[src/rtl/mem_access_ctrl_pkg.sv]
// rtl/mem_access_ctrl_pkg.sv - shared types, constants and address check for the data memory controller
package mem_ctrl_pkg;

  localparam int ADDR_W           = 32;
  localparam int DATA_W           = 32;
  localparam int WORD_BYTES       = 4;
  localparam int MAX_READ_LATENCY = 4;

  typedef enum logic [1:0] {
    IDLE  = 2'd0,
    ISSUE = 2'd1,
    WAIT  = 2'd2,
    RESP  = 2'd3
  } state_t;

  // Word address as seen by the RAM: byte address with the byte offset dropped.
  function automatic logic [ADDR_W-1:0] word_addr(input logic [ADDR_W-1:0] addr);
    return {2'b00, addr[ADDR_W-1:2]};
  endfunction

  // Misaligned, or beyond the implemented depth; the full 30-bit word address
  // is compared so high address bits never alias onto real RAM words.
  function automatic logic addr_err(input logic [ADDR_W-1:0] addr, input int depth_log2);
    logic [ADDR_W-1:0] word;
    word = word_addr(addr);
    return (addr[1:0] != 2'b00) || ((word >> depth_log2) != '0);
  endfunction

endpackage

[src/rtl/mem_access_ctrl_if.sv]
// rtl/mem_access_ctrl_if.sv - core-side request/response handshake bundle
interface mem_access_ctrl_if;
  import mem_ctrl_pkg::*;

  logic              req_valid;
  logic              req_ready;
  logic              req_write;
  logic [ADDR_W-1:0] req_addr;
  logic [DATA_W-1:0] req_wdata;
  logic              rsp_valid;
  logic              rsp_ready;
  logic [DATA_W-1:0] rsp_rdata;
  logic              rsp_write;
  logic              rsp_err;

  // Core memory stage: issues requests, consumes responses.
  modport master (
    output req_valid, req_write, req_addr, req_wdata, rsp_ready,
    input  req_ready, rsp_valid, rsp_rdata, rsp_write, rsp_err
  );

  // Controller: accepts requests, produces responses.
  modport slave (
    input  req_valid, req_write, req_addr, req_wdata, rsp_ready,
    output req_ready, rsp_valid, rsp_rdata, rsp_write, rsp_err
  );

endinterface

[src/rtl/mem_access_ctrl.sv]
// rtl/mem_access_ctrl.sv - single-outstanding load/store controller in front of the data block RAM
module mem_access_ctrl
  import mem_ctrl_pkg::*;
#(
  parameter int READ_LATENCY = 1,
  parameter int DEPTH_LOG2   = 10
) (
  input  logic              clk,
  input  logic              rst_n,
  mem_access_ctrl_if.slave  core,
  output logic              mem_we,
  output logic [ADDR_W-1:0] mem_addr,
  output logic [DATA_W-1:0] mem_wdata,
  input  logic [DATA_W-1:0] mem_rdata
);

  // Out-of-range parameter values are clamped so the 2-bit counter never wraps.
  localparam int LAT_CLAMP =
    (READ_LATENCY > MAX_READ_LATENCY) ? MAX_READ_LATENCY :
    (READ_LATENCY < 1)                ? 1 : READ_LATENCY;
  localparam logic [1:0] LAT_INIT = 2'(LAT_CLAMP - 1);

  state_t     state;
  logic [1:0] lat_cnt;
  logic       lat_write;

  // Request FSM: RAM port and response registers are all updated here so every
  // output comes straight from a flop.
  always_ff @(posedge clk) begin
    if (!rst_n) begin
      state          <= IDLE;
      lat_cnt        <= 2'd0;
      lat_write      <= 1'b0;
      core.req_ready <= 1'b1;
      core.rsp_valid <= 1'b0;
      core.rsp_rdata <= '0;
      core.rsp_write <= 1'b0;
      core.rsp_err   <= 1'b0;
      mem_we         <= 1'b0;
      mem_addr       <= '0;
      mem_wdata      <= '0;
    end else begin
      case (state)
        IDLE: begin
          if (core.req_valid) begin
            lat_write      <= core.req_write;
            core.req_ready <= 1'b0;
            if (addr_err(core.req_addr, DEPTH_LOG2)) begin
              // Rejected request: answer immediately, RAM port untouched.
              core.rsp_valid <= 1'b1;
              core.rsp_err   <= 1'b1;
              core.rsp_write <= core.req_write;
              core.rsp_rdata <= '0;
              state          <= RESP;
            end else begin
              // Present the access to the RAM during ISSUE.
              mem_we    <= core.req_write;
              mem_addr  <= word_addr(core.req_addr);
              mem_wdata <= core.req_wdata;
              state     <= ISSUE;
            end
          end
        end
        ISSUE: begin
          mem_we <= 1'b0;
          if (lat_write) begin
            core.rsp_valid <= 1'b1;
            core.rsp_err   <= 1'b0;
            core.rsp_write <= 1'b1;
            core.rsp_rdata <= '0;
            state          <= RESP;
          end else begin
            lat_cnt <= LAT_INIT;
            state   <= WAIT;
          end
        end
        WAIT: begin
          if (lat_cnt == 2'd0) begin
            core.rsp_valid <= 1'b1;
            core.rsp_err   <= 1'b0;
            core.rsp_write <= 1'b0;
            core.rsp_rdata <= mem_rdata;
            state          <= RESP;
          end else begin
            lat_cnt <= lat_cnt - 2'd1;
          end
        end
        RESP: begin
          // Response held until consumed; no same-cycle acceptance of the next request.
          if (core.rsp_ready) begin
            core.rsp_valid <= 1'b0;
            core.req_ready <= 1'b1;
            state          <= IDLE;
          end
        end
        default: state <= IDLE;
      endcase
    end
  end

endmodule

[src/flat_wrapper.sv]
// flat-port wrapper written by rule: the top's interface ports become plain ports
module mem_access_ctrl_flat import mem_ctrl_pkg::*;
#(
  parameter int READ_LATENCY = 1,
  parameter int DEPTH_LOG2   = 10
)
  (clk, rst_n, mem_we, mem_addr, mem_wdata, mem_rdata, core_req_valid, core_req_write, core_req_addr, core_req_wdata, core_rsp_ready, core_req_ready, core_rsp_valid, core_rsp_rdata, core_rsp_write, core_rsp_err);
  mem_access_ctrl_if core_i ();
  input  logic clk;
  input  logic rst_n;
  output logic mem_we;
  output logic [ADDR_W-1:0] mem_addr;
  output logic [DATA_W-1:0] mem_wdata;
  input  logic [DATA_W-1:0] mem_rdata;
  input wire logic [$bits(core_i.req_valid)-1:0] core_req_valid;
  input wire logic [$bits(core_i.req_write)-1:0] core_req_write;
  input wire logic [$bits(core_i.req_addr)-1:0] core_req_addr;
  input wire logic [$bits(core_i.req_wdata)-1:0] core_req_wdata;
  input wire logic [$bits(core_i.rsp_ready)-1:0] core_rsp_ready;
  output wire logic [$bits(core_i.req_ready)-1:0] core_req_ready;
  output wire logic [$bits(core_i.rsp_valid)-1:0] core_rsp_valid;
  output wire logic [$bits(core_i.rsp_rdata)-1:0] core_rsp_rdata;
  output wire logic [$bits(core_i.rsp_write)-1:0] core_rsp_write;
  output wire logic [$bits(core_i.rsp_err)-1:0] core_rsp_err;
  assign core_i.req_valid = core_req_valid;
  assign core_i.req_write = core_req_write;
  assign core_i.req_addr = core_req_addr;
  assign core_i.req_wdata = core_req_wdata;
  assign core_i.rsp_ready = core_rsp_ready;
  assign core_req_ready = core_i.req_ready;
  assign core_rsp_valid = core_i.rsp_valid;
  assign core_rsp_rdata = core_i.rsp_rdata;
  assign core_rsp_write = core_i.rsp_write;
  assign core_rsp_err = core_i.rsp_err;
  mem_access_ctrl #(.READ_LATENCY(READ_LATENCY), .DEPTH_LOG2(DEPTH_LOG2)) u_core (.clk(clk), .rst_n(rst_n), .core(core_i), .mem_we(mem_we), .mem_addr(mem_addr), .mem_wdata(mem_wdata), .mem_rdata(mem_rdata));
endmodule
[config.mk]
export PLATFORM = asap7
export DESIGN_NAME = mem_access_ctrl_flat
export DESIGN_NICKNAME = d
export VERILOG_FILES = /design/src/rtl/mem_access_ctrl_pkg.sv /design/src/rtl/mem_access_ctrl_if.sv /design/src/rtl/mem_access_ctrl.sv /design/src/flat_wrapper.sv
export SDC_FILE = /design/constraint.sdc
export NUM_CORES = 1
export LEC_CHECK = 0
export BUFFER_PORTS_ARGS = -buffer_cell BUFx3_ASAP7_75t_R
export CAP_MARGIN = 15
export CELL_PAD_IN_SITES_DETAIL_PLACEMENT = 1
export CELL_PAD_IN_SITES_GLOBAL_PLACEMENT = 1
export CORE_MARGIN = 1.5
export CORE_UTILIZATION = 38
export CORNER = WC
export DETAILED_ROUTE_END_ITERATION = 12
export PLACE_DENSITY = 0.8
export SYNTH_ARGS = -nofsm -noshare
export SYNTH_HDL_FRONTEND = slang
export SYNTH_SLANG_ARGS = --single-unit
[constraint.sdc]
# times in ps, capacitances in fF
create_clock -name clk -period 450 [get_ports clk]
set_input_delay 22.5 -clock clk [delete_from_list [all_inputs] [get_ports clk]]
set_output_delay 22.5 -clock clk [all_outputs]
set_load 5 [all_outputs]
==> results of run 1 <==
[power by group]
group | switching (mW) | internal, mW
combinational | 0.0401 | 0.0453
clock | 0.0707 | 0.0506
sequential | 0.00246 | 0.222
[cell families (layout without fill, tap and decap cells)]
kind of cell	after synthesis	after routing
flops	104	104
fa+ha+maj	1	1
buf+inv	191	497
simple gates	156	156
other cells	1	2
compound gates	91	91
[flip-flops by register name, indices dropped and copies added, names as in the netlist]
| register | flops |
|---|---|
| u_core.state | 2 |
| u_core.lat_cnt | 2 |
| u_core.core.rsp_err | 1 |
| u_core.lat_write | 1 |
| u_core.core.rsp_valid | 1 |
| u_core.mem_we | 1 |
| u_core.core.rsp_write | 1 |
| u_core.core.rsp_rdata | 32 |
| u_core.core.req_ready | 1 |
| u_core.mem_wdata | 32 |
| u_core.mem_addr | 30 |
[final cells by class]
type,count,area (um^2)
clock buffers,13,1.52
tie cells,2,0.0875
flip-flops and latches,104,30.3
inverters,108,4.72
well taps,98,2.86
multi-input cells,248,24.0
clock inverters,3,0.262
fillers,1355,83.5
repair buffers,373,30.6
[worst max-delay path by stage]
stage,startpoint,end,slack [ps],cells after the start
2_1_floorplan,core_req_addr[27],u_core.mem_addr[8]$_SDFFE_PN0P_,26,8
3_3_place_gp,core_req_addr[27],u_core.mem_wdata[10]$_SDFFE_PN0P_,9,8
3_5_place_dp,core_req_addr[27],u_core.mem_wdata[26]$_SDFFE_PN0P_,7,8
4_1_cts,u_core.state[0]$_SDFFE_PN0P_,u_core.core.rsp_rdata[23]$_SDFFE_PN0P_,21,6
5_1_grt,u_core.state[0]$_SDFFE_PN0P_,u_core.core.rsp_rdata[23]$_SDFFE_PN0P_,7,6
6_report,u_core.state[0]$_SDFFE_PN0P_,u_core.core.rsp_rdata[23]$_SDFFE_PN0P_,19,6
[cell usage after synthesis (all sizes together)]
| cell type | n |
|---|---|
| INV | 108 |
| DFFHQN | 104 |
| BUF | 83 |
| NAND2 | 46 |
| OA211 | 44 |
| AO21 | 38 |
| AND2 | 35 |
| AND4 | 34 |
| AND3 | 27 |
| OR3 | 7 |
| OR4 | 4 |
| OA21 | 3 |
| OAI21 | 3 |
| OR5 | 3 |
| AOI21 | 2 |
| AOI221 | 1 |
| MAJ | 1 |
| TIELO | 1 |
[critical path: stages, from the launching register on]
cell,delay [ps]
DFFHQNx1,113
BUFx2,51
AND4x1,47
AO21x1,51
BUFx3,56
AND4x1,58
AO21x1,33
[what timing repair did]
action,in CTS,in global routing
endpoints found under the setup margin,0,1
hold endpoints to repair,91,0
resized for setup,0,1
hold buffers,153,0
[per-layer routing]
metal / share of wire [%] / routed length, um
M2: 33 / 693
M3: 51 / 1050
M4: 8.3 / 172
M5: 7.6 / 158
M6: 0 / 0
M7: 0 / 0
[per-stage QoR]
stage               power (mW)  cell area, um^2
global placement         0.300             81.4
global route             0.445             94.4
CTS                      0.434             94.3
floorplan                0.274             69.2
detailed placement       0.301             81.4
finish                   0.432             94.4
==> metrics.cfg, run 1 <==
[logic_synthesis]
synthesis.area_um2 = 69.1
synth_top_cell_area_share_pct = 43.9
synth_compound_area_share_pct = 13.8
synthCells = 544
synth_largest_area_cell = DFFHQNx1
synth_comb_area_leader = buffers and inverters
synthAdderAreaFrac_pct = 0.190
yosysUniqueCellTypes = 21
synth.yosys.seq_area_share_pct = 43.9
synth-xor-area-share_pct = 0
yosys.area_share.simple_pct = 20.7
yosysWarningCount = 1
ys_ff_latch = 104
yosys-top-cells-area = DFFHQNx1 44%, BUFx6f 8.4%, OA211x2 7.4%, INVx1 6.8%, NAND2x1 5.8%
synth_area_per_cell_um2 = 0.127

[clock_network]
ctsRootBufferMaster = BUFx4
cts.sinks = 104
path_clk_slew_ps = 43
cts_tree = done
h-tree-depth = 3
numCtsBuffers = 9
cts_setup_buffers = 0
insertion_delay_ps = 96
cts_buffer_depth = 2

[die]
start_util_pct = 38.9
dieArea_um2 = 272
core_area_um2 = 178
fp.dieW_um = 16.5
io_pins = 202
rows = 49
die_y_um = 16.5

[grt]
grt_usage_pct = 9.16
grt_pass1_vias = 6108
grtUsagem3_pct = 20.5
grt_overflow_total = 0
m4_usage_pct = 3.34
busiest_layer = M3
m2_usage_pct = 16.2
grt_pass1_wl_mm = 3.13
grt_max_degree = 53

[timing]
setup_viol = 0
rsz0062_at_grt = false
period_share_pct = 95.7
slew_viol_final = 0
setup_tns_ps = 0
whs_ps = 11.1
hold_viol = 0
worst_slack_ps = 19.1
max_freq_mhz = 2320
min_period_ps = 431
maxSlewHeadroom_pct = 46.2
worst_pin_slew_ps = 172
finClkSkew_ps = 5.93

[drt]
drtIter0Drc = 109
post_drt_via_cell_ratio = 6.16
drtAntennaViolNets = 0
firstDrtPassIters = 4
via_count = 5842
finalWirelength_mm = 2.08
drc = 0
avgRoutedWirePerCell_um = 2.19

[placed_design]
dp.cells = 780
io_buffers = 199
post-place-ws_ps = 6.99
gp_congestion = 0.562
dp.final_hpwl_mm = 1.34

[worst_setup_path]
critPathMaxFanout = 11
cp-end-kind = flip-flop
worst_ep_required_time_ps = 525
r2r_end = u_core.core.rsp_rdata[23]$_SDFFE_PN0P_
r2r_cells = 6
cp-start-kind = flip-flop
arrival_ps = 506
r2r_slack_ps = 19
reg2reg_from = u_core.state[0]$_SDFFE_PN0P_
worst-setup-path-type = flip-flop to flip-flop

[layout]
area_growth_pct = 36.5
drive_above_1_share_pct = 55.5
diodes = 0
final_common_cell = BUFx3
fin_cells = 949
final_util_pct = 53.0
final_cell_mix = 205 x BUFx3, 163 x BUFx2, 108 x INVx1
num-nets-final = 947

[min_path]
hold_depth = 4
min_to = u_core.core.req_ready$_SDFFE_PN1P_
hold_start = core_rsp_ready
hold_class = primary input to flip-flop

[run_status]
status = finished clean

[power]
powerDensity_nw_per_um2 = 4580
vdd_ir_drop_max_v = 0.00160
p_leak_nw = 1450

[run]
maxCapViolations = 0

Note: power is estimated with default switching activity, not from simulation.
==> run 2: changes to the inputs <==
--- a/config.mk
+++ b/config.mk
@@ -9,11 +9,11 @@
 export CAP_MARGIN = 15
 export CELL_PAD_IN_SITES_DETAIL_PLACEMENT = 1
 export CELL_PAD_IN_SITES_GLOBAL_PLACEMENT = 1
-export CORE_MARGIN = 1.5
 export CORE_UTILIZATION = 38
 export CORNER = WC
 export DETAILED_ROUTE_END_ITERATION = 12
 export PLACE_DENSITY = 0.8
+export SETUP_SLACK_MARGIN = 5.0
 export SYNTH_ARGS = -nofsm -noshare
 export SYNTH_HDL_FRONTEND = slang
 export SYNTH_SLANG_ARGS = --single-unit
==> metrics.cfg, run 2 (synthesis gave the netlist of run 1 again) <==
[layout]
drive_above_1_share_pct = 55.3
final_util_pct = 53.1
final_cell_mix = 205 x BUFx3, 162 x BUFx2, 108 x INVx1
num-nets-final = 943
area_growth_pct = 36.7
diodes = 0
reg_top3 = u_core.core.rsp_rdata x32, u_core.mem_wdata x32, u_core.mem_addr x30
final_common_cell = BUFx3

[clock_network]
cts.sinks = 104
ctsRootBufferMaster = BUFx4
insertion_delay_ps = 97
h-tree-depth = 3
numCtsBuffers = 9
cts_setup_buffers = 0
cts_buffer_depth = 2
path_clk_slew_ps = 43
cts_tree = done

[worst_setup_path]
r2r_end = u_core.core.rsp_rdata[31]$_SDFFE_PN0P_
worst_ep_required_time_ps = 527
r2r_slack_ps = 30
cp-end-kind = flip-flop
cp-start-kind = flip-flop
critPathMaxFanout = 19
crit_family = flip-flops
r2r_cells = 6
path_cells = BUFx2 > AND4x1 > AO21x1 > BUFx3 > AND4x1 > AO21x1
arrival_ps = 496
reg2reg_from = u_core.state[0]$_SDFFE_PN0P_
worst_path_max_delay_cell = DFFHQNx1
cpPeakStageDelay_ps = 112
worst-setup-path-type = flip-flop to flip-flop
cp_num_buf_inv = 2

[grt]
grt_overflow_total = 0
grt_pass1_wl_mm = 3.00
grt_usage_pct = 9.65
grt_pass1_vias = 5978
grt_max_degree = 53

[timing]
period_share_pct = 93.2
finClkSkew_ps = 7.19
hold_viol = 0
rsz0062_at_grt = false
slew_viol_final = 0
worst_slack_ps = 30.4
worst_pin_slew_ps = 200
whs_ps = 9.93
max_freq_mhz = 2380
setup_viol = 0
maxSlewHeadroom_pct = 37.6
min_period_ps = 420

[min_path]
hold_class = primary input to flip-flop
hold_depth = 4
min_to = u_core.state[1]$_SDFFE_PN0P_
hold_start = core_req_valid

[drt]
finalWirelength_mm = 1.90
drc = 0
drtAntennaViolNets = 0
firstDrtPassIters = 4
m2Wirelength_um = 667
m4_length_um = 137
m3_length_um = 979
avgRoutedWirePerCell_um = 2.01
via_count = 5755
drtIter0Drc = 89
post_drt_via_cell_ratio = 6.09

[die]
fp.dieW_um = 15.5
dieArea_um2 = 240
core_area_um2 = 178
rows = 49
io_pins = 202
die_y_um = 15.5
start_util_pct = 38.9

[power]
powerDensity_nw_per_um2 = 4880
vdd_ir_drop_max_v = 0.00214
power_uw = 461
p_leak_nw = 1450

[placed_design]
post-place-ws_ps = -8.84
gp_congestion = 0.563
dp.final_hpwl_mm = 1.24
io_buffers = 199

[run]
maxCapViolations = 0

[run_status]
status = finished clean

==> run 2: how the worst max path moves through the flow <==
| stage | start | depth (start not counted) | end | slack [ps] |
|---|---|---|---|---|
| CTS | u_core.state[0]$_SDFFE_PN0P_ | 5 | u_core.core.rsp_rdata[30]$_SDFFE_PN0P_ | 17 |
| floorplan | core_req_addr[27] | 8 | u_core.mem_addr[8]$_SDFFE_PN0P_ | 26 |
| global placement | core_req_addr[27] | 7 | u_core.mem_wdata[14]$_SDFFE_PN0P_ | -2 |
| finish | u_core.state[0]$_SDFFE_PN0P_ | 6 | u_core.core.rsp_rdata[31]$_SDFFE_PN0P_ | 30 |
| detailed placement | core_req_addr[27] | 7 | u_core.mem_wdata[24]$_SDFFE_PN0P_ | -9 |
| global route | u_core.state[0]$_SDFFE_PN0P_ | 6 | u_core.core.rsp_rdata[31]$_SDFFE_PN0P_ | 19 |
==> run 2: cell type report <==
| class | instances | area (um^2) |
|---|---|---|
| clock buffers | 15 | 2.30 |
| tie cells | 2 | 0.0875 |
| inverters | 108 | 4.72 |
| flip-flops and latches | 104 | 30.3 |
| clock inverters | 1 | 0.102 |
| well taps | 98 | 2.86 |
| multi-input cells | 248 | 24.0 |
| repair buffers | 369 | 30.1 |
| fillers | 1314 | 83.4 |
==> run 2: routing by layer <==
metal  part of all wire [%]  track usage, %
M6                        0               0
M5                      5.9            3.85
M4                      7.2            3.18
M7                        0               0
M3                       52            21.3
M2                       35            18.4
==> run 2: metrics by stage <==
| step | instance area [um^2] | cells | setup TNS (ps) |
|---|---|---|---|
| after floorplan | 69.2 | 545 | 0 |
| after global placement | 81.0 | 777 | -18.7 |
| after detailed placement | 81.0 | 777 | -149 |
| after CTS | 94.5 | 945 | 0 |
| after global routing | 94.5 | 945 | 0 |
| final | 94.5 | 945 | 0 |
==> run 2: what timing repair did <==
action,in CTS,in global routing
endpoints found under the hold margin,89,0
endpoints found under the setup margin,0,12
hold buffers,152,0
gates resized for setup,0,1
==> run 2: tightest hold or removal path, cell delays in order <==
cell and delay (ps):
BUFx2 24, BUFx3 29, AO21x1 31, AND3x1 23
==> run 2: power breakdown <==
part / switching (mW) / internal, mW
Combinational: 0.0395 / 0.0452
Clock: 0.0709 / 0.0795
Sequential: 0.00240 / 0.222
